===== config.mk =====
export PLATFORM = ihp-sg13g2
export DESIGN_NAME = la_cmd_ctrl
export DESIGN_NICKNAME = d
export VERILOG_FILES = /design/src/rtl/la_pkg.sv /design/src/rtl/la_dump_seq.sv /design/src/rtl/la_cmd_ctrl.sv
export SDC_FILE = /design/constraint.sdc
export NUM_CORES = 1
export LEC_CHECK = 0
export ABC_AREA = 1
export BUFFER_PORTS_ARGS = -buffer_cell sg13g2_buf_2
export CAP_MARGIN = 5
export CORE_MARGIN = 20
export CORE_UTILIZATION = 25
export DETAILED_ROUTE_END_ITERATION = 7
export GPL_ROUTABILITY_DRIVEN = 0
export PLACE_DENSITY_LB_ADDON = 0.08
export SKIP_CTS_REPAIR_TIMING = 1
export SLEW_MARGIN = 40
export SYNTH_ARGS = -nofsm -noshare
export SYNTH_HDL_FRONTEND = slang
export SYNTH_SLANG_ARGS = --single-unit

===== constraint.sdc =====
create_clock -name clk -period 3.18 [get_ports clk]
set_input_delay 0.159 -clock clk [delete_from_list [all_inputs] [get_ports clk]]
set_output_delay 0.159 -clock clk [all_outputs]
set_load 0.005 [all_outputs]

===== src/rtl/la_pkg.sv =====
// Shared command codes and FSM state encoding for the logic-analyzer
// UART command sequencer.
package la_pkg;

    localparam logic [7:0] CMD_ARM    = 8'h01;
    localparam logic [7:0] CMD_DISARM = 8'h02;

    typedef enum logic [3:0] {
        IDLE,
        P_SEL,
        P_MASK,
        P_CMP,
        P_PRE,
        ARMED,
        D_ADR,
        D_DAT,
        D_TX,
        D_WAIT
    } la_state_t;

endpackage


===== src/rtl/la_dump_seq.sv =====
// Sample-memory readback: walks 2**ADDR_W addresses from start_adr and
// hands each byte to the UART transmitter, honouring tx_busy.
module la_dump_seq
    import la_pkg::*;
#(
    parameter int unsigned ADDR_W = 11
) (
    input  logic              clk,
    input  logic              reset,
    input  logic              start,
    input  logic              abort,
    input  logic [ADDR_W-1:0] start_adr,
    input  logic              tx_busy,
    input  logic [7:0]        mem_dat,
    output logic              done,
    output logic [7:0]        tx_data,
    output logic              tx_wr,
    output logic [ADDR_W-1:0] mem_adr,
    output logic              dumping
);

    la_state_t         state_q, state_d;
    logic [ADDR_W-1:0] cnt;
    logic              abort_pend;
    logic              stop;

    // An abort seen mid-byte is remembered so the byte in flight still completes.
    assign stop = abort | abort_pend;

    always_comb begin
        state_d = state_q;
        case (state_q)
            IDLE:    if (start) state_d = D_ADR;
            D_ADR:   state_d = stop ? IDLE : D_DAT;
            D_DAT: begin
                if (stop)          state_d = IDLE;
                else if (!tx_busy) state_d = D_TX;
            end
            D_TX:    state_d = D_WAIT;
            D_WAIT:  if (!tx_busy) state_d = (stop || cnt == '1) ? IDLE : D_ADR;
            default: state_d = IDLE;
        endcase
    end

    assign done = (state_q != IDLE) && (state_d == IDLE);

    always_ff @(posedge clk or negedge reset) begin
        if (!reset) begin
            state_q    <= IDLE;
            cnt        <= '0;
            abort_pend <= 1'b0;
            mem_adr    <= '0;
            tx_data    <= '0;
            tx_wr      <= 1'b0;
            dumping    <= 1'b0;
        end else begin
            state_q <= state_d;
            tx_wr   <= 1'b0;
            if (state_q == IDLE && start) begin
                mem_adr    <= start_adr;
                cnt        <= '0;
                abort_pend <= 1'b0;
                dumping    <= 1'b1;
            end
            if (abort && state_q != IDLE) abort_pend <= 1'b1;
            if (state_q == D_DAT && state_d == D_TX) begin
                tx_data <= mem_dat;
                tx_wr   <= 1'b1;
            end
            if (state_q == D_WAIT && !tx_busy) begin
                mem_adr <= mem_adr + ADDR_W'(1);
                cnt     <= cnt + ADDR_W'(1);
            end
            if (done) dumping <= 1'b0;
        end
    end

endmodule


===== src/rtl/la_cmd_ctrl.sv =====
// UART command parser for the capture engine: ARM with four parameter
// bytes, DISARM, and a sample-memory dump once capture completes.
module la_cmd_ctrl
    import la_pkg::*;
#(
    parameter int unsigned ADDR_W  = 11,
    parameter int unsigned TIMEOUT = 50000000,
    parameter int unsigned TO_W    = 26
) (
    input  logic              clk,
    input  logic              reset,
    input  logic [7:0]        rx_data,
    input  logic              rx_avail,
    output logic              rx_ack,
    output logic [7:0]        tx_data,
    output logic              tx_wr,
    input  logic              tx_busy,
    output logic [7:0]        cfg_select,
    output logic [7:0]        cfg_mask,
    output logic [7:0]        cfg_cmp,
    output logic [7:0]        cfg_pretrig,
    output logic              armed,
    output logic              arm_start,
    input  logic              cap_done,
    input  logic [ADDR_W-1:0] cap_wptr,
    output logic [ADDR_W-1:0] mem_adr,
    input  logic [7:0]        mem_dat,
    output logic              dumping
);

    la_state_t       state_q, state_d;
    logic            ack_q;
    logic            take;
    logic [TO_W-1:0] to_cnt;
    logic            to_expired;
    logic            dump_start;
    logic            dump_abort;
    logic            dump_done;

    // The previous-cycle ack masks the next one so a held rx_avail is not consumed twice.
    assign rx_ack     = reset & rx_avail & ~ack_q;
    assign take       = rx_ack;
    assign to_expired = (to_cnt == TO_W'(TIMEOUT));

    always_comb begin
        state_d    = state_q;
        dump_start = 1'b0;
        dump_abort = 1'b0;
        case (state_q)
            IDLE:   if (take && rx_data == CMD_ARM) state_d = P_SEL;
            P_SEL:  if (take) state_d = P_MASK; else if (to_expired) state_d = IDLE;
            P_MASK: if (take) state_d = P_CMP;  else if (to_expired) state_d = IDLE;
            P_CMP:  if (take) state_d = P_PRE;  else if (to_expired) state_d = IDLE;
            P_PRE:  if (take) state_d = ARMED;  else if (to_expired) state_d = IDLE;
            ARMED: begin
                if (take && rx_data == CMD_DISARM) begin
                    state_d = IDLE;
                end else if (cap_done) begin
                    state_d    = D_ADR;
                    dump_start = 1'b1;
                end
            end
            // D_ADR here means the dump sequencer owns the transfer.
            D_ADR: begin
                dump_abort = take && (rx_data == CMD_DISARM);
                if (dump_done) state_d = IDLE;
            end
            default: state_d = IDLE;
        endcase
    end

    always_ff @(posedge clk or negedge reset) begin
        if (!reset) begin
            state_q     <= IDLE;
            ack_q       <= 1'b0;
            to_cnt      <= '0;
            cfg_select  <= '0;
            cfg_mask    <= '0;
            cfg_cmp     <= '0;
            cfg_pretrig <= '0;
            armed       <= 1'b0;
            arm_start   <= 1'b0;
        end else begin
            state_q   <= state_d;
            ack_q     <= rx_ack;
            arm_start <= 1'b0;
            if (take || !(state_q inside {P_SEL, P_MASK, P_CMP, P_PRE})) to_cnt <= '0;
            else if (!to_expired) to_cnt <= to_cnt + TO_W'(1);
            if (take) begin
                case (state_q)
                    P_SEL:  cfg_select <= rx_data;
                    P_MASK: cfg_mask   <= rx_data;
                    P_CMP:  cfg_cmp    <= rx_data;
                    P_PRE: begin
                        cfg_pretrig <= rx_data;
                        armed       <= 1'b1;
                        arm_start   <= 1'b1;
                    end
                    default: ;
                endcase
            end
            if (state_q == ARMED && state_d != ARMED) armed <= 1'b0;
        end
    end

    la_dump_seq #(
        .ADDR_W(ADDR_W)
    ) u_dump (
        .clk      (clk),
        .reset    (reset),
        .start    (dump_start),
        .abort    (dump_abort),
        .start_adr(cap_wptr),
        .tx_busy  (tx_busy),
        .mem_dat  (mem_dat),
        .done     (dump_done),
        .tx_data  (tx_data),
        .tx_wr    (tx_wr),
        .mem_adr  (mem_adr),
        .dumping  (dumping)
    );

endmodule

==> reports/qor.csv, run 1 <==
metric,value,unit
root_buffer,buf_8,
dieArea,0.0501,sq mm
synthFlopType,dfrbpq_1,
worstPathRequired,3.36,ns
rrSetupSlack,1.65,ns
drcViolationCount,0,
core_region_area,0.0326,sq mm
power.density,293,mW/mm^2
synth_cell_types,27,
grt_overflow_total,0,
wl_metal3,7710,um
critical_path_class,register to register,
yosys.area.top_type,dfrbpq_1,
netlist.area_leader.share,57.9,%
drv_slew,0,
die_w,224,um
grt_max_degree,17,
synthCells,522,
finalSetupViolCount,0,
p_leak,1450,nW
fmax,652,MHz
post-place-ws,1.58,ns
dr_wl_metal4,247,um
drt-vias-per-instance,5.72,
start_kind,register,
synth_nets,554,
clk_latency,0.30,ns
cts.sinks,100,
wl_metal2,9790,um
timing.setup.tns,0,ns
finalHoldViolations,0,
drt_iter0_markers,149,
grt_pass1_vias,4027,
grt_setup_unrepaired,false,
fin_ws,1.65,ns
yosys.cell_count.top_type,dfrbpq_1,
drive_above_1_share,19.5,%
wl_per_cell,27.0,um
ys_top_cells_by_count,"100 x dfrbpq_1, 93 x nand2_1, 64 x inv_1",
cts_max_level,4,
min_path_type,primary input to register,
crit_arrival,1.72,ns
ir_drop,4000,uV
min_period_over_period,48.2,%
rows,47,
ios,88,
drtPass1Iterations,4,
finalNetCount,680,
clockBufferDepth,2,
nFillCells,2171,
outcome,"complete, but fails checks",
hpwl,14100,um
ys_ff_latch,100,
antenna_found_initial,0,
port_buffers,87,
routed_wirelength,17700,um
synth_area,0.00846,sq mm
synth_area_per_cell,16.2,sq um
cp-end-kind,register,
violations,fanout limit,
die_h,224,um
start_util,26.0,%
seq_area_frac_synth,57.9,%
grt_use_total,4.83,%
grt_pass1_wl,27500,um
cp_max_fo,7,
insertedDiodeCount,0,
ant_nets,0,
min_period,1.53,ns
drv_fanout,1,
slew_headroom,87.4,%
cts_buffers,17,
tightest_slew,0.316,ns
yosys_warnings,1,
cts_tree,done,
drv_cap,0,
area_growth,20.3,%
cts.clk_slew.worst_paths,0.03,ns
synth_top_cells_by_area,"dfrbpq_1 58%, nand2_1 8.0%, o21ai_1 6.2%, inv_1 4.1%, nor2_1 3.5%",
num_vias,3767,
hold_slack,0.0508,ns
skew,0.00393,ns
tapCellCount,0,
[layout by cell type, fill, tap and decap left out]
| master | count |
|---|---|
| nand2b_1 | 5 |
| inv_1 | 76 |
| nor2_1 | 41 |
| nor2b_2 | 4 |
| inv_2 | 3 |
| inv_4 | 1 |
| and2_1 | 5 |
| a22oi_1 | 6 |
| mux2_1 | 8 |
| nor4_1 | 6 |
| or2_2 | 1 |
| nand2_1 | 93 |
| nand4_1 | 8 |
| buf_16 | 16 |
| and3_1 | 4 |
| buf_8 | 1 |
| a21o_1 | 4 |
| nand2_2 | 8 |
| buf_1 | 36 |
| buf_2 | 87 |
| o21ai_1 | 58 |
| nor2_2 | 2 |
| dfrbpq_1 | 100 |
| nor3_2 | 5 |
| a21oi_1 | 19 |
| nand3_1 | 25 |
| nor3_1 | 25 |
| nor2b_1 | 11 |
[worst paths after layout]
path	start	end	cells past startpoint
max in group asynchronous	reset	cfg_cmp[5]	5
worst min register to register	cfg_select[4]	cfg_select[4]	2
worst max register to register	state_q[0]	u_dump.mem_adr[6]	10
worst max-delay path	state_q[0]	u_dump.mem_adr[6]	10
worst min-delay path	mem_dat[2]	u_dump.tx_data[2]	2
min in group asynchronous	reset	u_dump.cnt[3]	1
[final cells by class]
type / instances / area [sq um] / area share, %
clock inverters: 12 / 65.3 / 0.642
clock buffers: 17 / 749 / 7.36
multi-input cells: 338 / 3030 / 29.8
repair buffers: 123 / 1050 / 10.3
flip-flops and latches: 100 / 4900 / 48.1
inverters: 68 / 381 / 3.74
[cells by family (layout without fill, tap and decap cells)]
group / after synthesis / in the layout / share of synthesized area, %
simple gates: 243 / 243 / 24.5
flops: 100 / 100 / 57.9
compound gates: 87 / 87 / 9.63
buf+inv: 84 / 220 / 6.22
mux: 8 / 8 / 1.72
[through the flow]
step | std cells | util [%] | cell area (sq um) | power [mW]
finish | 658 | 31.2 | 10200 | 2.98
CTS | 658 | 31.2 | 10200 | 3.02
global route | 658 | 31.2 | 10200 | 3.07
floorplan | 522 | - | 8460 | 1.78
global placement | 629 | 28.7 | 9360 | 1.85
detailed placement | 629 | 28.7 | 9360 | 1.85
[critical path, cell delays in order, from the launching register on]
cell and delay [ns]:
dfrbpq_1 0.20, inv_1 0.10, nor3_1 0.18, nand2_2 0.11, nor2b_1 0.13, nand2_2 0.11
nand2_2 0.09, buf_1 0.18, buf_1 0.16, a21o_1 0.13, o21ai_1 0.04
[report_power, final]
part	internal, mW	switching [mW]	total [mW]
clock network	0.765	0.387	1.15
registers	1.73	0.0114	1.74
logic	0.0383	0.0530	0.0914
total	2.53	0.452	2.98
[metal layers]
layer	GRT usage (%)	vias up	share of wire, %
Metal1	-	2051	-
Metal2	12.2	1671	55
Metal4	0	0	1.4
Metal3	7.63	45	43
Metal5	0	-	0
[state kept, by name, indices dropped and copies added, names as in the netlist, 3 cells and up]
signal	count
u_dump.mem_adr	11
cfg_select	8
state_q	3
u_dump.state_q	3
cfg_pretrig	8
cfg_mask	8
u_dump.cnt	11
to_cnt	26
u_dump.tx_data	8
cfg_cmp	8
No activity file was read; power rests on OpenSTA's default activity.
==> inputs of run 2 (changes only) <==
- clock period: 3.18 -> 1.3 ns (I/O delays scaled with it)
==> run 2 against run 1 <==
  * The flow still finishes with violations (fanout limit)
  * Clock power increased by 150%
  * Via count increased by 9.3%
  * Hold slack got worse by 0.037 ns
  * Final cell count increased by 13%
  * Power increased by 150%
  * Fmax increased by 18%
  * Count of clock-buffer cells in the layout unchanged
  * Sequential power increased by 140%
  * Setup slack got worse by 1.6 ns
  * Critical path type unchanged
  * Largest cell class unchanged
==> reports/qor.csv, run 2 (synthesis gave the netlist of run 1 again) <==
metric,value,unit,change
worstHoldPathCells,3,,+1
drv_cap,0,,unchanged
r2r_start,to_cnt[0],,
die_w,224,um,unchanged
r2r_end,to_cnt[15],,
start_kind,register,,
num_vias,4119,,+9.3%
cts_max_level,4,,unchanged
p_leak,1390,nW,-3.9%
insertedDiodeCount,0,,unchanged
drtPass1Iterations,4,,unchanged
grt_use_total,5.02,%,+0.19 points
finalHoldViolations,0,,unchanged
power.density,660,mW/mm^2,+130%
hold_path_end,u_dump.mem_adr[7],,
finalSetupViolCount,0,,unchanged
grt_overflow_total,0,,unchanged
drv_fanout,1,,unchanged
rr_worst_depth,13,,+3
final_common_cell,dfrbpq_1,,
die_h,224,um,unchanged
fin_ws,0.00150,ns,-1.64 ns
finalNetCount,766,,+13%
drt-vias-per-instance,5.54,,-3.3%
cts.clk_slew.worst_paths,0.03,ns,about the same
grt_setup_unrepaired,true,,
outcome,"complete, but fails checks",,
grt_max_degree,17,,unchanged
root_buffer,buf_8,,
tapCellCount,0,,unchanged
routed_wirelength,18500,um,+4.1%
nFillCells,2169,,-0.092%
ir_drop,6920,uV,+73%
skew,0.0131,ns,+0.00917 ns
layout_common_cells,"98 x dfrbpq_1, 94 x buf_2, 92 x buf_1",,
cts_buffers,17,,unchanged
clockBufferDepth,2,,unchanged
crit_family,simple AND/OR/NAND/NOR gates,,
timing.setup.tns,0,ns,unchanged
fmax,770,MHz,+18%
drv_slew,0,,unchanged
ant_nets,0,,unchanged
hpwl,14600,um,+3.5%
largest_register,to_cnt,,
p_total,7.35,mW,+150%
rrSetupSlack,0.001,ns,-1.64 ns
critical_path_class,register to register,,
cts.sinks,100,,unchanged
crit_top_cell,nand2_2,,
tightest_slew,0.242,ns,-0.0740 ns
min_period_over_period,99.9,%,+52 points
port_buffers,87,,unchanged
grt_pass1_wl,28700,um,+4.4%
dieArea,0.0501,sq mm,unchanged
max_stage_delay,0.20,ns,about the same
cp_cell_sequence,nand2_2 > nor3_2 > nand2_2 > buf_1 > nor2_2 > nand2_2 > nor2_2 > nand2_2 > nor2b_2 > nand2b_1 > nor2b_2 > o21ai_1 > nor2b_1,,
violations,fanout limit,,
ios,88,,unchanged
min_path_type,primary input to register,,
start_util,26.0,%,unchanged
worstPathRequired,1.48,ns,-1.88 ns
wl_per_cell,24.8,um,-8.0%
cp_max_fo,4,,-3
cp-end-kind,register,,
cts_tree,done,,
reg.largest.list,"to_cnt: 26 flops, u_dump.cnt: 11 flops, u_dump.mem_adr: 11 flops",,
core_region_area,0.0326,sq mm,unchanged
holdCritStartpoint,cap_wptr[7],,
clk_latency,0.31,ns,about the same
slowest_stage,dfrbpq_2,,
antenna_found_initial,0,,unchanged
grt_pass1_vias,4357,,+8.2%
drive_above_1_share,22.3,%,+2.9 points
largest_reg_flops,26,,unchanged
drcViolationCount,0,,unchanged
min_period,1.30,ns,-0.236 ns
drt_iter0_markers,104,,-30%
rows,47,,unchanged
slew_headroom,90.4,%,+3.0 points
post-place-ws,0.0218,ns,-1.56 ns
area_growth,31.7,%,
crit_buf_inv,1,,-2
crit_arrival,1.48,ns,-0.24 ns
run 2: cell count changes in the layout (fill, tap and decap cells not counted), sizes merged:
| cell | change |
|---|---|
| buf | +71 |
| dlygate4sd3 | +15 |
run 2: worst max path at each step:
stage	start	endpoint	slack, ns	depth (start not counted)
after floorplan	to_cnt[0]	to_cnt[24]	0.05	12
after global placement	state_q[0]	u_dump.cnt[10]	0.03	9
after detailed placement	reset	to_cnt[22]	0.02	5
after CTS	state_q[2]	u_dump.mem_adr[3]	0.02	9
after global routing	to_cnt[1]	to_cnt[15]	-0.12	13
final	to_cnt[0]	to_cnt[15]	0.001	13
run 2: layer usage:
metal | GRT usage, % | routed length [um] | vias to the layer above
Metal4 | 0 | 346 | 0
Metal1 | - | - | 2233
Metal2 | 12.0 | 9710 | 1848
Metal5 | 0 | 0 | -
Metal3 | 8.44 | 8410 | 38
run 2: area by class of cell:
class,instances,area (sq um),share of cell area (%)
flip-flops and latches,100,4900,44.0
clock inverters,12,65.3,0.586
multi-input cells,338,3120,28.0
inverters,68,396,3.55
clock buffers,17,749,6.73
repair buffers,209,1910,17.1
run 2: power breakdown:
| group | switching, mW | internal (mW) |
|---|---|---|
| clock | 0.963 | 1.87 |
| combinational | 0.140 | 0.125 |
| sequential | 0.0275 | 4.22 |
| total | 1.13 | 6.22 |
run 2: stage by stage:
step / instance area, sq um / utilization (%) / hold slack [ns] / std cells
after floorplan: 8460 / - / 0.162 / 522
after global placement: 9900 / 30.4 / 0.259 / 695
after detailed placement: 9900 / 30.4 / 0.258 / 695
after CTS: 10700 / 32.9 / -0.0677 / 724
after global routing: 11100 / 34.2 / 0.00608 / 744
final: 11100 / 34.2 / 0.0133 / 744
run 2: worst register-to-register path: stages (launching register included):
cell	delay (ns)
dfrbpq_2	0.20
nand2_2	0.06
nor3_2	0.10
nand2_2	0.09
buf_1	0.09
nor2_2	0.07
nand2_2	0.07
nor2_2	0.08
nand2_2	0.07
nor2b_2	0.06
nand2b_1	0.09
nor2b_2	0.08
o21ai_1	0.07
nor2b_1	0.05
==> inputs of run 3 (changes only) <==
- CELL_PAD_IN_SITES_DETAIL_PLACEMENT: unset -> 2
- CELL_PAD_IN_SITES_GLOBAL_PLACEMENT: unset -> 2
==> run 3 against run 2 <==
  * The run ends with fanout limit, setup timing unresolved
  * Register-to-register slack barely moved
  * Largest power group unchanged
  * Sequential cell count did not move
  * Power rose by 0.36%
==> reports/qor.csv, run 3 (synthesis gave the netlist of run 1 again) <==
metric,value,unit,change
clockBufferDepth,2,,unchanged
nFillCells,2305,,+6.3%
grt_setup_unrepaired,true,,
slew_headroom,89.3,%,-1.1 points
p_leak,1360,nW,-2.5%
grt_use_total,5.70,%,+0.68 points
critical_path_class,register to register,,
insertedDiodeCount,0,,unchanged
finalHoldViolations,0,,unchanged
drive_above_1_share,24.0,%,+1.7 points
drv_slew,0,,unchanged
start_kind,register,,
grt_pass1_wl,32800,um,+14%
min_path_type,primary input to register,,
drcViolationCount,0,,unchanged
finalSetupViolCount,1,,+1
largest_register,to_cnt,,
drv_fanout,1,,unchanged
hpwl,16800,um,+15%
wl_per_cell,28.1,um,+13%
antenna_found_initial,0,,unchanged
num_vias,4262,,+3.5%
fin_ws,-0.00947,ns,-0.0110 ns
grt_overflow_total,0,,unchanged
rows,47,,unchanged
violations,"fanout limit, setup timing",,
drtPass1Iterations,4,,unchanged
layout_common_cells,"113 x buf_1, 98 x buf_2, 93 x dfrbpq_1",,
cts_max_level,4,,unchanged
reg.largest.list,"to_cnt: 26 flops, u_dump.cnt: 11 flops, u_dump.mem_adr: 11 flops",,
min_period,1.31,ns,+0.0110 ns
fmax,764,MHz,-0.84%
tightest_slew,0.269,ns,+0.0275 ns
final_common_cell,buf_1,,
tapCellCount,0,,unchanged
min_period_over_period,101,%,+0.84 points
start_util,26.0,%,unchanged
die_h,224,um,unchanged
worstHoldPathCells,3,,unchanged
cp-end-kind,register,,
root_buffer,buf_8,,
cp_max_fo,6,,+2
drt-vias-per-instance,5.56,,+0.50%
ios,88,,unchanged
drt_iter0_markers,154,,+48%
worstPathRequired,1.49,ns,about the same
core_region_area,0.0326,sq mm,unchanged
routed_wirelength,21500,um,+17%
hold_slack,0.0215,ns,+0.00819 ns
rr_worst_depth,12,,-1
die_w,224,um,unchanged
cts_tree,done,,
cts_buffers,17,,unchanged
skew,0.00239,ns,-0.0107 ns
largest_reg_flops,26,,unchanged
grt_max_degree,17,,unchanged
timing.setup.tns,-0.00947,ns,-0.00947 ns
ant_nets,0,,unchanged
drv_cap,0,,unchanged
cts.sinks,100,,unchanged
cts.clk_slew.worst_paths,0.03,ns,about the same
port_buffers,87,,unchanged
clk_latency,0.30,ns,about the same
outcome,"complete, but fails checks",,
power.density,650,mW/mm^2,-1.5%
crit_arrival,1.50,ns,+0.02 ns
grt_pass1_vias,4699,,+7.8%
area_growth,34.2,%,
finalNetCount,788,,+2.9%
dieArea,0.0501,sq mm,unchanged
ir_drop,7000,uV,+1.2%
[run 3: worst max-delay path: stages, from the launching register on]
cell and delay (ns):
dfrbpq_2 0.19, nand2_2 0.06, nor3_2 0.08, nand2_2 0.11, inv_4 0.04, nand2_2 0.05, nor2_2 0.06, nand3_1 0.11
nor3_2 0.14, buf_8 0.11, nand4_1 0.13, nand2_1 0.08, nor2b_2 0.03
[run 3: where the power goes]
group,switching [mW],internal (mW),total (mW)
clock,0.976,1.87,2.85
combinational,0.149,0.128,0.277
sequential,0.0280,4.22,4.25
[run 3: layout make-up]
type	count	area, sq um	area share, %
Sequential cell	100	4910	43.3
Multi-Input combinational cell	338	3170	27.9
Timing Repair Buffer	231	2050	18.1
Clock buffer	17	749	6.60
Inverter	68	399	3.52
Clock inverter	12	65.3	0.575
[run 3: per-layer routing]
| metal | vias up | routed length, um | track usage, % |
|---|---|---|---|
| Metal5 | - | 0 | 0 |
| Metal4 | 0 | 109 | 0 |
| Metal3 | 20 | 9100 | 9.00 |
| Metal2 | 1964 | 12300 | 14.4 |
| Metal1 | 2278 | - | - |
[run 3: worst paths after layout]
kind,startpoint,endpoint,slack [ns]
min in group asynchronous,reset,cfg_mask[6],0.09
worst max register to register,to_cnt[1],to_cnt[24],-0.009
max in group asynchronous,reset,cfg_select[0],0.42
worst min-delay path,cap_wptr[4],u_dump.mem_adr[4],0.02
worst max-delay path,to_cnt[1],to_cnt[24],-0.009
worst min register to register,cfg_select[2],cfg_select[2],0.29
[run 3: per-stage QoR]
step | std cells | power (mW) | setup WS (ns) | utilization, % | area (sq um)
2_1_floorplan | 522 | 4.36 | 0.0544 | - | 8460
3_3_place_gp | 691 | 4.53 | -0.00654 | 30.2 | 9850
3_5_place_dp | 691 | 4.54 | -0.0674 | 30.2 | 9850
4_1_cts | 720 | 7.42 | -0.117 | 32.8 | 10700
5_1_grt | 766 | 7.62 | -0.123 | 34.8 | 11400
6_report | 766 | 7.38 | -0.00947 | 34.8 | 11400
